<file path="src/rtl/step_segment_runner.sv">
// Consumes 128-bit motion-segment records from the record FIFO and turns each one
// into S step pulses on the masked axes at a fixed period, with direction setup time.
module step_segment_runner #(
    parameter int RECORD_BITS      = 128,
    parameter int AXES             = 8,
    parameter int PULSE_CYCLES     = 4,
    parameter int DIR_SETUP_CYCLES = 8,
    parameter int CNT_WIDTH        = 32
) (
    input  logic                   clk,
    input  logic                   reset,
    input  logic                   enable,
    input  logic [RECORD_BITS-1:0] fifo_data,
    input  logic                   fifo_empty,
    output logic                   fifo_read_en,
    output logic [AXES-1:0]        step,
    output logic [AXES-1:0]        dir,
    output logic                   busy,
    output logic [15:0]            segments_done
);

    typedef enum logic [1:0] {IDLE, DIR_SETUP, PULSE_HIGH, PULSE_LOW} state_t;

    localparam logic [CNT_WIDTH-1:0] PULSE_LEN  = CNT_WIDTH'(PULSE_CYCLES);
    localparam logic [CNT_WIDTH-1:0] MIN_PERIOD = CNT_WIDTH'(PULSE_CYCLES + 1);
    localparam logic [CNT_WIDTH-1:0] SETUP_LEN  = CNT_WIDTH'(DIR_SETUP_CYCLES);
    localparam logic [CNT_WIDTH-1:0] ONE        = CNT_WIDTH'(1);

    state_t                 state_q, state_d;
    logic [CNT_WIDTH-1:0]   cnt_q, cnt_d;
    logic [CNT_WIDTH-1:0]   steps_q, steps_d;
    logic [CNT_WIDTH-1:0]   low_len_q, low_len_d;
    logic [AXES-1:0]        mask_q, mask_d;
    logic [AXES-1:0]        dir_q, dir_d;
    logic [AXES-1:0]        step_q, step_d;
    logic [15:0]            done_q, done_d;

    logic [CNT_WIDTH-1:0]   rec_steps;
    logic [CNT_WIDTH-1:0]   rec_period;
    logic [CNT_WIDTH-1:0]   rec_low_len;
    logic [AXES-1:0]        rec_dir;
    logic [AXES-1:0]        rec_mask;
    logic                   unused_record;

    assign rec_steps     = CNT_WIDTH'(fifo_data[31:0]);
    assign rec_period    = CNT_WIDTH'(fifo_data[63:32]);
    assign rec_dir       = fifo_data[64 +: AXES];
    assign rec_mask      = fifo_data[72 +: AXES];
    assign unused_record = ^fifo_data;

    // Short periods are stretched so every pulse keeps at least one low cycle.
    assign rec_low_len = ((rec_period < MIN_PERIOD) ? MIN_PERIOD : rec_period) - PULSE_LEN;

    assign fifo_read_en  = (state_q == IDLE) && enable && !fifo_empty;
    assign step          = step_q;
    assign dir           = dir_q;
    assign busy          = (state_q != IDLE);
    assign segments_done = done_q;

    always_comb begin
        state_d   = state_q;
        cnt_d     = cnt_q;
        steps_d   = steps_q;
        low_len_d = low_len_q;
        mask_d    = mask_q;
        dir_d     = dir_q;
        done_d    = done_q;

        case (state_q)
            IDLE: begin
                if (fifo_read_en) begin
                    steps_d   = rec_steps;
                    low_len_d = rec_low_len;
                    mask_d    = rec_mask;
                    if (rec_steps == '0) begin
                        done_d = done_q + 16'd1;
                    end else if (rec_dir != dir_q) begin
                        dir_d   = rec_dir;
                        state_d = DIR_SETUP;
                        cnt_d   = SETUP_LEN - ONE;
                    end else begin
                        state_d = PULSE_HIGH;
                        cnt_d   = PULSE_LEN - ONE;
                    end
                end
            end
            DIR_SETUP: begin
                if (cnt_q == '0) begin
                    state_d = PULSE_HIGH;
                    cnt_d   = PULSE_LEN - ONE;
                end else begin
                    cnt_d = cnt_q - ONE;
                end
            end
            PULSE_HIGH: begin
                if (cnt_q == '0) begin
                    state_d = PULSE_LOW;
                    cnt_d   = low_len_q - ONE;
                end else begin
                    cnt_d = cnt_q - ONE;
                end
            end
            PULSE_LOW: begin
                if (cnt_q != '0) begin
                    cnt_d = cnt_q - ONE;
                end else if (steps_q <= ONE) begin
                    state_d = IDLE;
                    steps_d = '0;
                    done_d  = done_q + 16'd1;
                end else begin
                    state_d = PULSE_HIGH;
                    steps_d = steps_q - ONE;
                    cnt_d   = PULSE_LEN - ONE;
                end
            end
            default: state_d = IDLE;
        endcase

        // Step is registered from the next state so it lines up exactly with PULSE_HIGH.
        step_d = (state_d == PULSE_HIGH) ? mask_d : '0;
    end

    always_ff @(posedge clk) begin
        if (reset) begin
            state_q   <= IDLE;
            cnt_q     <= '0;
            steps_q   <= '0;
            low_len_q <= '0;
            mask_q    <= '0;
            dir_q     <= '0;
            step_q    <= '0;
            done_q    <= '0;
        end else begin
            state_q   <= state_d;
            cnt_q     <= cnt_d;
            steps_q   <= steps_d;
            low_len_q <= low_len_d;
            mask_q    <= mask_d;
            dir_q     <= dir_d;
            step_q    <= step_d;
            done_q    <= done_d;
        end
    end

endmodule
</file>
<file path="config.mk">
export PLATFORM = ihp-sg13g2
export DESIGN_NAME = step_segment_runner
export DESIGN_NICKNAME = d
export VERILOG_FILES = /design/src/rtl/step_segment_runner.sv
export SDC_FILE = /design/constraint.sdc
export NUM_CORES = 1
export LEC_CHECK = 0
export ABC_AREA = 1
export BUFFER_PORTS_ARGS = -buffer_cell sg13g2_buf_2
export CAP_MARGIN = 20
export CORE_UTILIZATION = 46
export DETAILED_ROUTE_END_ITERATION = 10
export GPL_TIMING_DRIVEN = 0
export MAX_ROUTING_LAYER = Metal4
export PLACE_DENSITY = 0.67
export SLEW_MARGIN = 25
export SYNTH_ARGS = -nofsm -noshare
export SYNTH_HDL_FRONTEND = slang
export SYNTH_SLANG_ARGS = --single-unit
</file>
<file path="constraint.sdc">
create_clock -name clk -period 2.8 [get_ports clk]
set_clock_uncertainty 0.05 [all_clocks]
set_input_delay 0.28 -clock clk [delete_from_list [all_inputs] [get_ports clk]]
set_output_delay 0.28 -clock clk [all_outputs]
set_load 0.01 [all_outputs]
</file>
==> results of run 1 <==
metrics by stage:
step	hold slack [ps]	worst slack [ps]
floorplan	227.4	607.5
global placement	238.4	127.4
detailed placement	248.4	-317.8
CTS	13.38	22.04
global route	3.556	-4.236
finish	38.00	177.6
sequential cells by signal, indices dropped and copies added (netlist names):
signal         count
steps_q           32
step               8
state_q            2
segments_done     16
low_len_q         32
cnt_q             32
dir                8
mask_q             8
where the power goes:
part	switching [mW]	total, mW	internal [mW]
Combinational	2.03	3.42	1.38
Clock	0.751	2.45	1.70
Sequential	0.223	3.47	3.25
timing repair:
item / CTS / global route
gates resized for setup: 5 / 17
setup endpoints to repair: 69 / 66
pin swaps: 3 / 5
setup buffers: 5 / 9
how the worst max path moves through the flow:
stage | cells past startpoint | endpoint | start | slack [ps]
2_1_floorplan | 21 | step[6] | cnt_q[0] | 610
3_3_place_gp | 21 | step[5] | cnt_q[0] | 130
3_5_place_dp | 22 | steps_q[24] | cnt_q[0] | -320
4_1_cts | 21 | cnt_q[9] | cnt_q[0] | 20
5_1_grt | 21 | segments_done[4] | cnt_q[0] | -4
6_report | 23 | step[5] | cnt_q[0] | 180
layout make-up:
| type | instances | area [µm²] |
|---|---|---|
| repair buffers | 178 | 1582 |
| flip-flops and latches | 138 | 6760 |
| inverters | 108 | 595.1 |
| multi-input cells | 804 | 7477 |
| clock inverters | 10 | 54.43 |
| clock buffers | 49 | 1504 |
| tie cells | 138 | 1002 |
| fillers | 1887 | 13560 |
| plain buffers | 59 | 558.8 |
cells in the final DEF (no fill, tap or decap):
cell type	instances
sg13g2_a21o_1	6
sg13g2_a21oi_1	138
sg13g2_a221oi_1	12
sg13g2_a22oi_1	37
sg13g2_and2_1	5
sg13g2_and3_1	1
sg13g2_and4_1	2
sg13g2_buf_1	88
sg13g2_buf_16	16
sg13g2_buf_2	133
sg13g2_buf_4	9
sg13g2_buf_8	40
sg13g2_dfrbpq_1	138
sg13g2_inv_1	116
sg13g2_inv_2	1
sg13g2_inv_4	1
sg13g2_nand2_1	157
sg13g2_nand2_2	7
sg13g2_nand2b_1	23
sg13g2_nand2b_2	1
sg13g2_nand3_1	38
sg13g2_nand3b_1	5
sg13g2_nand4_1	8
sg13g2_nor2_1	109
sg13g2_nor2_2	8
sg13g2_nor2b_1	21
sg13g2_nor2b_2	1
sg13g2_nor3_1	22
sg13g2_nor3_2	4
sg13g2_nor4_1	22
sg13g2_o21ai_1	111
sg13g2_tiehi	138
sg13g2_xnor2_1	45
sg13g2_xor2_1	21
logic make-up after synthesis:
group                     count (synthesis)
other                                     1
AOI/OAI and AO/OA                       304
DFF                                     138
xor gates and xnor gates                 66
buffers and inverters                   167
and+or+nand+nor                         434
worst reg2reg max path: stages (launching register included):
cell             delay [ps]
sg13g2_dfrbpq_1         200
sg13g2_nor2_2           100
sg13g2_nand2_2           70
sg13g2_nor2_2            70
sg13g2_nand2_2           90
sg13g2_nor2_2            70
sg13g2_nand3_1          130
sg13g2_nor3_2           130
sg13g2_nand3_1           80
sg13g2_buf_2            110
sg13g2_nor3_2           140
sg13g2_buf_8            120
sg13g2_nand2_1           90
sg13g2_nor2b_1           90
sg13g2_buf_2            100
sg13g2_buf_2            110
sg13g2_nand2b_1          70
sg13g2_buf_4             80
sg13g2_buf_4            100
sg13g2_a21oi_1          100
sg13g2_nand3_1          110
sg13g2_nand2b_2         140
sg13g2_buf_8            100
sg13g2_nor2_1            50
metal layers:
metal	wire, µm	vias to the layer above
Metal2	18350	3778
Metal1	-	4433
Metal3	16520	189
Metal4	1303	0
Metal5	0	-
==> results.cfg, run 1 <==
[sta]
period_share_pct = 93.66
rsz0062_at_grt = yes
setup_total_negative_slack_ps = 0
report.final.slew_viol_count = 0
setup_violations = 0
fanout_violations = 1
slew-limit-headroom_pct = 86.00
maximum_clock_frequency_mhz = 381.3
finalWorstPathRequiredPeriod_ps = 2622
timing_hold_violations_final = 0
worst-slew-pin-transition_ps = 351.0

[setup_path]
cp_num_buf_inv = 7
worstReg2RegEnd = step[5]
critPathTopFamily = simple AND/OR/NAND/NOR gates
worst_r2r_path_depth = 23
crit_slowest_cell = sg13g2_dfrbpq_1
worstPathArrival_ps = 2830
worst-r2r-setup-slack_ps = 180
cp-start-kind = register
cp_cell_sequence = nor2_2 > nand2_2 > nor2_2 > nand2_2 > nor2_2 > nand3_1 > nor3_2 > nand3_1 > buf_2 > nor3_2 > buf_8 > nand2_1 > nor2b_1 > buf_2 > buf_2 > nand2b_1 > buf_4 > buf_4 > a21oi_1 > nand3_1 > nand2b_2 > buf_8 > nor2_1
setup.worst_path.class = register to register
worstReg2RegStart = cnt_q[0]
required_ps = 3000
crit_path_max_incr_delay_ps = 200
crit_path_end_kind = register
critPathMaxFanout = 8

[floorplanning]
start_util_pct = 46.51
dieHeight_um = 217.9
fp-row-count = 48
design.core.area_mm2 = 0.03309
die_area_mm2 = 0.04749
die_w_um = 217.9
tapcell.inserted = 0
pin_count = 166

[drt]
drc = 0
final_antenna_net_count = 0
drt-total-wl_um = 36180
dr_total_vias = 8400
drt_pre_antenna_iters = 4
via_per_inst = 5.660
detail_route.wl_per_cell_um = 24.38
detail_route.iter0.violations = 396

[global_route]
metal4_usage_in_global_routing_pct = 0.3435
global_route.usage.metal3_pct = 16.42
grt_first_pass_wirelength_um = 55320
use_metal2_pct = 24.36
grt_busiest_layer = Metal2
grt_antenna_before_repair = 0
overflow = 0
maximum_number_of_pins_on_one_net_before_global_route_repair = 17
grt_util_all_layers_pct = 13.95
number_of_global_route_vias_before_repair = 8294

[cts]
postCtsHoldBufs = 0
tritoncts.num_buffers = 49
h-tree-depth = 5
tritoncts_clock_tree = built
clk_pin_slew_worst_paths_ps = 20
cts_num_sinks = 138
cts_max_path_buffers = 3
clk_root_buffer_cell = sg13g2_buf_8
clkLatencyLatePin_ps = 380

[logic_synthesis]
synthesis.yosys.warnings = 1
synth_xor_xnor_area_share_pct = 6.224
synth_comb_area_leader = simple AND/OR/NAND/NOR gates
synth.mux.area_fraction_pct = 0
synth_top_flop_cell = sg13g2_dfrbpq_1
synth_compound_gate_area_share_pct = 18.91
syn-mean-instance-area_um2 = 13.87
synth.top_cells.by_count = sg13g2_nand2_1, sg13g2_a21oi_1, sg13g2_dfrbpq_1
post_synth_and_or_nand_nor_area_fraction_pct = 23.40
cell_type_contributing_the_most_total_cell_area_after_synthesis = sg13g2_dfrbpq_1
ys_top_cells_by_area = sg13g2_dfrbpq_1, sg13g2_a21oi_1, sg13g2_nand2_1
yosysMostFrequentCell = sg13g2_nand2_1
syn-instance-count = 1110
yosys.area.top_type_share_pct = 43.92
postSynthRegisterBits = 138
synth.yosys.seq_area_share_pct = 43.92
syn_area_mm2 = 0.01539
synth.lib_cells_used.distinct = 32

[finish]
post_layout_nonfiller_instances = 1484
final_cell_area_mm2 = 0.01953
layout_overhead_on_the_synthesized_area_pct = 26.90
nets = 1608
insertedDiodeCount = 0
fin_util_pct = 59.02
drive_above_1_share_pct = 14.89

[power_and_ir_drop]
max-vdd-ir-drop_mv = 13.52
static-leakage-power_nw = 938.7
power.total_mw = 9.342
power_density_mw_per_mm2 = 478.2

[placement]
placedInstanceArea_mm2 = 0.01779
gpl_wtd_cong = 0.6640
dpl.cell_count = 1411
io_buffer_count = 116
hpwlAfterDp_um = 28460

[worst_hold_path]
hold_end = dir[3]
hp-class = input port to register
worst_hold_path.num_cells = 3
hold_path_startpoint = fifo_data[67]

[run_status]
violations = fanout limit
run_status = finished, violations left

[flow_run]
max_cap_viol_count = 0
No activity file was read; power rests on OpenSTA's default activity.
==> run 2, diff against run 1 <==
--- a/config.mk
+++ b/config.mk
@@ -9,8 +9,10 @@
 export BUFFER_PORTS_ARGS = -buffer_cell sg13g2_buf_2
 export CAP_MARGIN = 20
 export CORE_UTILIZATION = 46
+export CTS_CLUSTER_DIAMETER = 30
 export DETAILED_ROUTE_END_ITERATION = 10
 export GPL_TIMING_DRIVEN = 0
+export HOLD_SLACK_MARGIN = 0.1
 export MAX_ROUTING_LAYER = Metal4
 export PLACE_DENSITY = 0.67
 export SLEW_MARGIN = 25
==> run 2 against run 1 <==
Net effect: the flow still finishes with violations (fanout limit); final area grew 4.8%; clock power is essentially flat; final cell count grew 3.8%; wire length grew 3.3%; utilization grew 2.8 points; sequential share of layout area shrank 1.6 points; combinational power grew 1%; global-route usage grew 0.39 points; flip-flop and latch count is the same; critical endpoint unchanged; highest routed layer unchanged.
==> results.cfg, run 2 (same netlist as run 1, synthesis figures left out) <==
[setup_path]
cp-start-kind = register
worst_r2r_path_depth = 23
setup.worst_path.class = register to register
crit_path_max_incr_delay_ps = 210
cp_cell_sequence = nor2_2 > nand2_2 > nor2_2 > nand2_2 > nor2_2 > nand3_1 > nor3_2 > nand3_1 > buf_2 > nor3_2 > buf_8 > nand2_1 > nor2b_1 > buf_2 > buf_2 > nand2b_1 > buf_4 > buf_4 > a21oi_1 > nand3_1 > nand2b_2 > buf_8 > nor2_1
worstReg2RegStart = cnt_q[0]
required_ps = 3000
crit_path_end_kind = register
critPathTopFamily = simple AND/OR/NAND/NOR gates
crit_slowest_cell = sg13g2_dfrbpq_1
setup_crit_start = cnt_q[0]
worstPathArrival_ps = 2840
cp_num_buf_inv = 7
critPathMaxFanout = 8
worst-r2r-setup-slack_ps = 170
worstReg2RegEnd = step[5]

[global_route]
number_of_global_route_vias_before_repair = 8507
grt_util_all_layers_pct = 14.34
grt_antenna_before_repair = 0
grt_first_pass_wirelength_um = 56850
overflow = 0
maximum_number_of_pins_on_one_net_before_global_route_repair = 17

[placement]
hpwlAfterDp_um = 28460
placedInstanceArea_mm2 = 0.01779
gpl_wtd_cong = 0.6640
io_buffer_count = 116

[cts]
cts_max_path_buffers = 3
clk_root_buffer_cell = sg13g2_buf_8
clk_pin_slew_worst_paths_ps = 20
cts_num_sinks = 138
tritoncts_clock_tree = built
h-tree-depth = 5
tritoncts.num_buffers = 49
clkLatencyLatePin_ps = 380

[sta]
setup_total_negative_slack_ps = 0
report.final.slew_viol_count = 0
period_share_pct = 94.09
setup_violations = 0
worst-slew-pin-transition_ps = 351.7
timing_hold_violations_final = 0
finalWorstPathRequiredPeriod_ps = 2635
maximum_clock_frequency_mhz = 379.6
fanout_violations = 1
rsz0062_at_grt = yes
slew-limit-headroom_pct = 85.97

[finish]
final_common_cell = sg13g2_nand2_1
final_cell_area_mm2 = 0.02047
drive_above_1_share_pct = 14.41
most-common-layout-cells = sg13g2_nand2_1, sg13g2_a21oi_1, sg13g2_dfrbpq_1, sg13g2_tiehi, sg13g2_buf_2
insertedDiodeCount = 0
nets = 1665
layout_overhead_on_the_synthesized_area_pct = 32.97
largest_registers = cnt_q: 32 flops, low_len_q: 32 flops, steps_q: 32 flops
fin_util_pct = 61.85

[floorplanning]
tapcell.inserted = 0
die_area_mm2 = 0.04749
pin_count = 166
design.core.area_mm2 = 0.03309
start_util_pct = 46.51
fp-row-count = 48
dieHeight_um = 217.9
die_w_um = 217.9

[power_and_ir_drop]
max-vdd-ir-drop_mv = 13.72
static-leakage-power_nw = 907.4
power_density_mw_per_mm2 = 458.9

[drt]
drt-total-wl_um = 37370
drc = 0
drt_pre_antenna_iters = 4
final_antenna_net_count = 0
dr_total_vias = 8666
detail_route.wl_per_cell_um = 24.25
via_per_inst = 5.624
detail_route.iter0.violations = 424

[worst_hold_path]
worst_hold_path.num_cells = 3
hold_path_startpoint = fifo_data[62]
hp-class = input port to register
hold_end = low_len_q[30]

[run_status]
run_status = finished, violations left
violations = fanout limit

[flow_run]
max_cap_viol_count = 0
## run 2: repair_timing
action | in CTS | in global routing
hold buffers | 51 | 6
pin swaps | 3 | 5
cloned | 0 | 0
setup buffers | 5 | 9
endpoints found under the hold margin | 48 | 10
setup endpoints to repair | 69 | 69
gates resized for setup | 5 | 18
## run 2: worst max path at each step
stage / end / cells past startpoint
floorplan: step[6] / 21
global placement: step[5] / 21
detailed placement: steps_q[24] / 22
CTS: cnt_q[9] / 21
global route: segments_done[4] / 21
finish: step[5] / 23
## run 2: tightest hold or removal path: stages
cell	delay, ps
sg13g2_buf_2	70
sg13g2_a21oi_1	80
sg13g2_a21oi_1	70
## run 2: power by group
group          switching [mW]  internal [mW]
logic                    2.04           1.43
registers               0.226           3.25
clock network           0.753           1.70
total                    3.02           6.38
## run 2: through the flow
| stage | total power [mW] | setup slack, ps | instances | hold slack, ps |
|---|---|---|---|---|
| floorplan | 5.672 | 607.5 | 1247 | 227.4 |
| global placement | 6.383 | 127.4 | 1363 | 238.4 |
| detailed placement | 6.537 | -317.8 | 1411 | 248.4 |
| CTS | 9.190 | 22.04 | 1526 | 101.2 |
| global route | 9.904 | -4.236 | 1541 | 103.3 |
| finish | 9.393 | 165.4 | 1541 | 106.5 |
## run 2: layer usage
layer / wire (µm) / global-route usage (%)
Metal2: 19260 / 25.58
Metal3: 16680 / 16.45
Metal4: 1432 / 0.3528
Metal5: 0 / -
## run 2: layout make-up
type / count / area (µm²)
Fill cell: 1794 / 12630
Multi-Input combinational cell: 804 / 7481
Sequential cell: 138 / 6760
Timing Repair Buffer: 235 / 2513
Clock buffer: 49 / 1504
Tie cell: 138 / 1002
Inverter: 108 / 595.1
Buffer: 59 / 558.8
Clock inverter: 10 / 54.43
==> run 3, diff against run 2 <==
--- a/config.mk
+++ b/config.mk
@@ -8,13 +8,15 @@
 export ABC_AREA = 1
 export BUFFER_PORTS_ARGS = -buffer_cell sg13g2_buf_2
 export CAP_MARGIN = 20
-export CORE_UTILIZATION = 46
+export CELL_PAD_IN_SITES_DETAIL_PLACEMENT = 0
+export CELL_PAD_IN_SITES_GLOBAL_PLACEMENT = 1
+export CORE_UTILIZATION = 44
 export CTS_CLUSTER_DIAMETER = 30
 export DETAILED_ROUTE_END_ITERATION = 10
 export GPL_TIMING_DRIVEN = 0
 export HOLD_SLACK_MARGIN = 0.1
 export MAX_ROUTING_LAYER = Metal4
-export PLACE_DENSITY = 0.67
+export PLACE_DENSITY = 0.81
 export SLEW_MARGIN = 25
 export SYNTH_ARGS = -nofsm -noshare
 export SYNTH_HDL_FRONTEND = slang
==> run 3 against run 2 <==
Net effect: the run still ends with fanout limit unresolved; via count down 0.72%; register-to-register slack improved by 60 ps; critical endpoint is now fifo_read_en; die area rose by 3.8%; first-iteration DRC count grew 11%; count of clock-buffer cells in the layout unchanged; power increased by 0.38%; critical path depth is 14 lower; sequential power is essentially flat; worst setup slack better by 10 ps; sequential share of layout area is essentially flat; final area about the same.
==> results.cfg, run 3 (same netlist as run 1, synthesis figures left out) <==
[sta]
fanout_violations = 1
period_share_pct = 93.73
slew-limit-headroom_pct = 87.02
report.final.slew_viol_count = 0
maximum_clock_frequency_mhz = 381.0
setup_violations = 0
timing_hold_violations_final = 0
worst-slew-pin-transition_ps = 325.4
rsz0062_at_grt = yes
finalWorstPathRequiredPeriod_ps = 2624

[placement]
dpl.cell_count = 1411
hpwlAfterDp_um = 28670
io_buffer_count = 116
gpl_wtd_cong = 0.6562

[setup_path]
worst-r2r-setup-slack_ps = 230
worstReg2RegStart = cnt_q[0]
worstPathArrival_ps = 2290
setup.worst_path.class = register to primary output
worst_r2r_path_depth = 21
cp-start-kind = register
worstReg2RegEnd = cnt_q[12]
critPathMaxFanout = 8
required_ps = 2470
crit_path_end_kind = primary output

[global_route]
grt_util_all_layers_pct = 14.19
number_of_global_route_vias_before_repair = 8851
overflow = 0
grt_first_pass_wirelength_um = 58720
grt_antenna_before_repair = 0
maximum_number_of_pins_on_one_net_before_global_route_repair = 17

[finish]
nets = 1662
insertedDiodeCount = 0
final_common_cell = sg13g2_nand2_1
multiInputGateArea_mm2 = 0.007497
largest_registers = cnt_q: 32 flops, low_len_q: 32 flops, steps_q: 32 flops
most-common-layout-cells = sg13g2_nand2_1, sg13g2_dfrbpq_1, sg13g2_tiehi
drive_above_1_share_pct = 14.82
post_layout_nonfiller_instances = 1538
final.fill_count = 1955
layout_overhead_on_the_synthesized_area_pct = 33.05
area.sequential_mm2 = 0.006760

[power_and_ir_drop]
static-leakage-power_nw = 992.8
max-vdd-ir-drop_mv = 43.86
power_density_mw_per_mm2 = 460.4
power.total_mw = 9.429

[drt]
dr_total_vias = 8604
route.metal4.wl_um = 908
final_antenna_net_count = 0
detail_route.wl_per_cell_um = 24.39
routedLengthmetal2_um = 19000
drt-total-wl_um = 37520
detail_route.iter0.violations = 470
drc = 0
via_per_inst = 5.594
drt_pre_antenna_iters = 5
detailroute.wirelength.metal3_um = 17610

[floorplanning]
start_util_pct = 44.51
dieHeight_um = 222.0
fp-row-count = 49
design.core.area_mm2 = 0.03458
die_area_mm2 = 0.04930
die_w_um = 222.0
pin_count = 166
tapcell.inserted = 0

[cts]
clk_pin_slew_worst_paths_ps = 20
cts_num_sinks = 138
h-tree-depth = 5
cts_max_path_buffers = 3
clk_root_buffer_cell = sg13g2_buf_8
tritoncts.num_buffers = 49
tritoncts_clock_tree = built
clkLatencyLatePin_ps = 380

[worst_hold_path]
hp-class = input port to register
hold_path_startpoint = fifo_data[32]
worst_hold_path.num_cells = 3
hold_end = low_len_q[0]

[run_status]
violations = fanout limit
run_status = finished, violations left

[flow_run]
max_cap_viol_count = 0
[run 3: repair_timing]
item,in CTS,in global routing
setup endpoints to repair,67,76
hold buffers,53,3
resized for setup,2,32
cloned,0,0
hold endpoints to repair,54,4
setup buffers,7,5
pin swaps,3,6
[run 3: worst max-delay path by stage]
stage                              end  slack [ps]  startpoint  cells after the start
after detailed placement    steps_q[9]        -340    cnt_q[0]                     22
after CTS                 fifo_read_en          40  state_q[0]                      9
after floorplan                step[6]         610    cnt_q[0]                     21
after global routing       steps_q[29]           3    cnt_q[0]                     23
after global placement         step[7]           7    cnt_q[0]                     21
final                     fifo_read_en         180  state_q[0]                      9
[run 3: worst max-delay path: stages, from the launching register on]
cell	delay, ps
sg13g2_dfrbpq_1	160
sg13g2_buf_1	140
sg13g2_nor2_1	240
sg13g2_inv_1	230
sg13g2_nor3_1	230
sg13g2_buf_1	190
sg13g2_buf_1	250
sg13g2_buf_1	160
sg13g2_buf_2	190
sg13g2_buf_2	130
[run 3: metrics by stage]
stage	hold WS (ps)	utilization (%)	instance area [µm²]	setup WS (ps)	TNS (ps)
2_1_floorplan	227.4	-	16390	607.5	0
3_3_place_gp	240.5	50.43	17440	6.634	0
3_5_place_dp	246.2	51.43	17790	-338.3	-8254
4_1_cts	102.1	58.61	20270	40.49	0
5_1_grt	115.5	59.22	20480	3.322	0
6_report	114.7	59.22	20480	175.6	0
[run 3: where the power goes]
group,internal [mW],switching (mW)
Clock,1.70,0.757
Sequential,3.25,0.220
Combinational,1.43,2.07
[run 3: cell type report]
cell class | instances | share of cell area, %
Clock buffer | 49 | 7.344
Multi-Input combinational cell | 804 | 36.61
Timing Repair Buffer | 232 | 12.23
Inverter | 108 | 2.906
Sequential cell | 138 | 33.01
Tie cell | 138 | 4.890
Clock inverter | 10 | 0.2658
Buffer | 59 | 2.755
[run 3: routing by layer]
layer | global-route usage, % | part of all wire [%]
Metal2 | 24.37 | 51
Metal3 | 17.36 | 47
Metal4 | 0.01778 | 2.4
Metal5 | - | 0
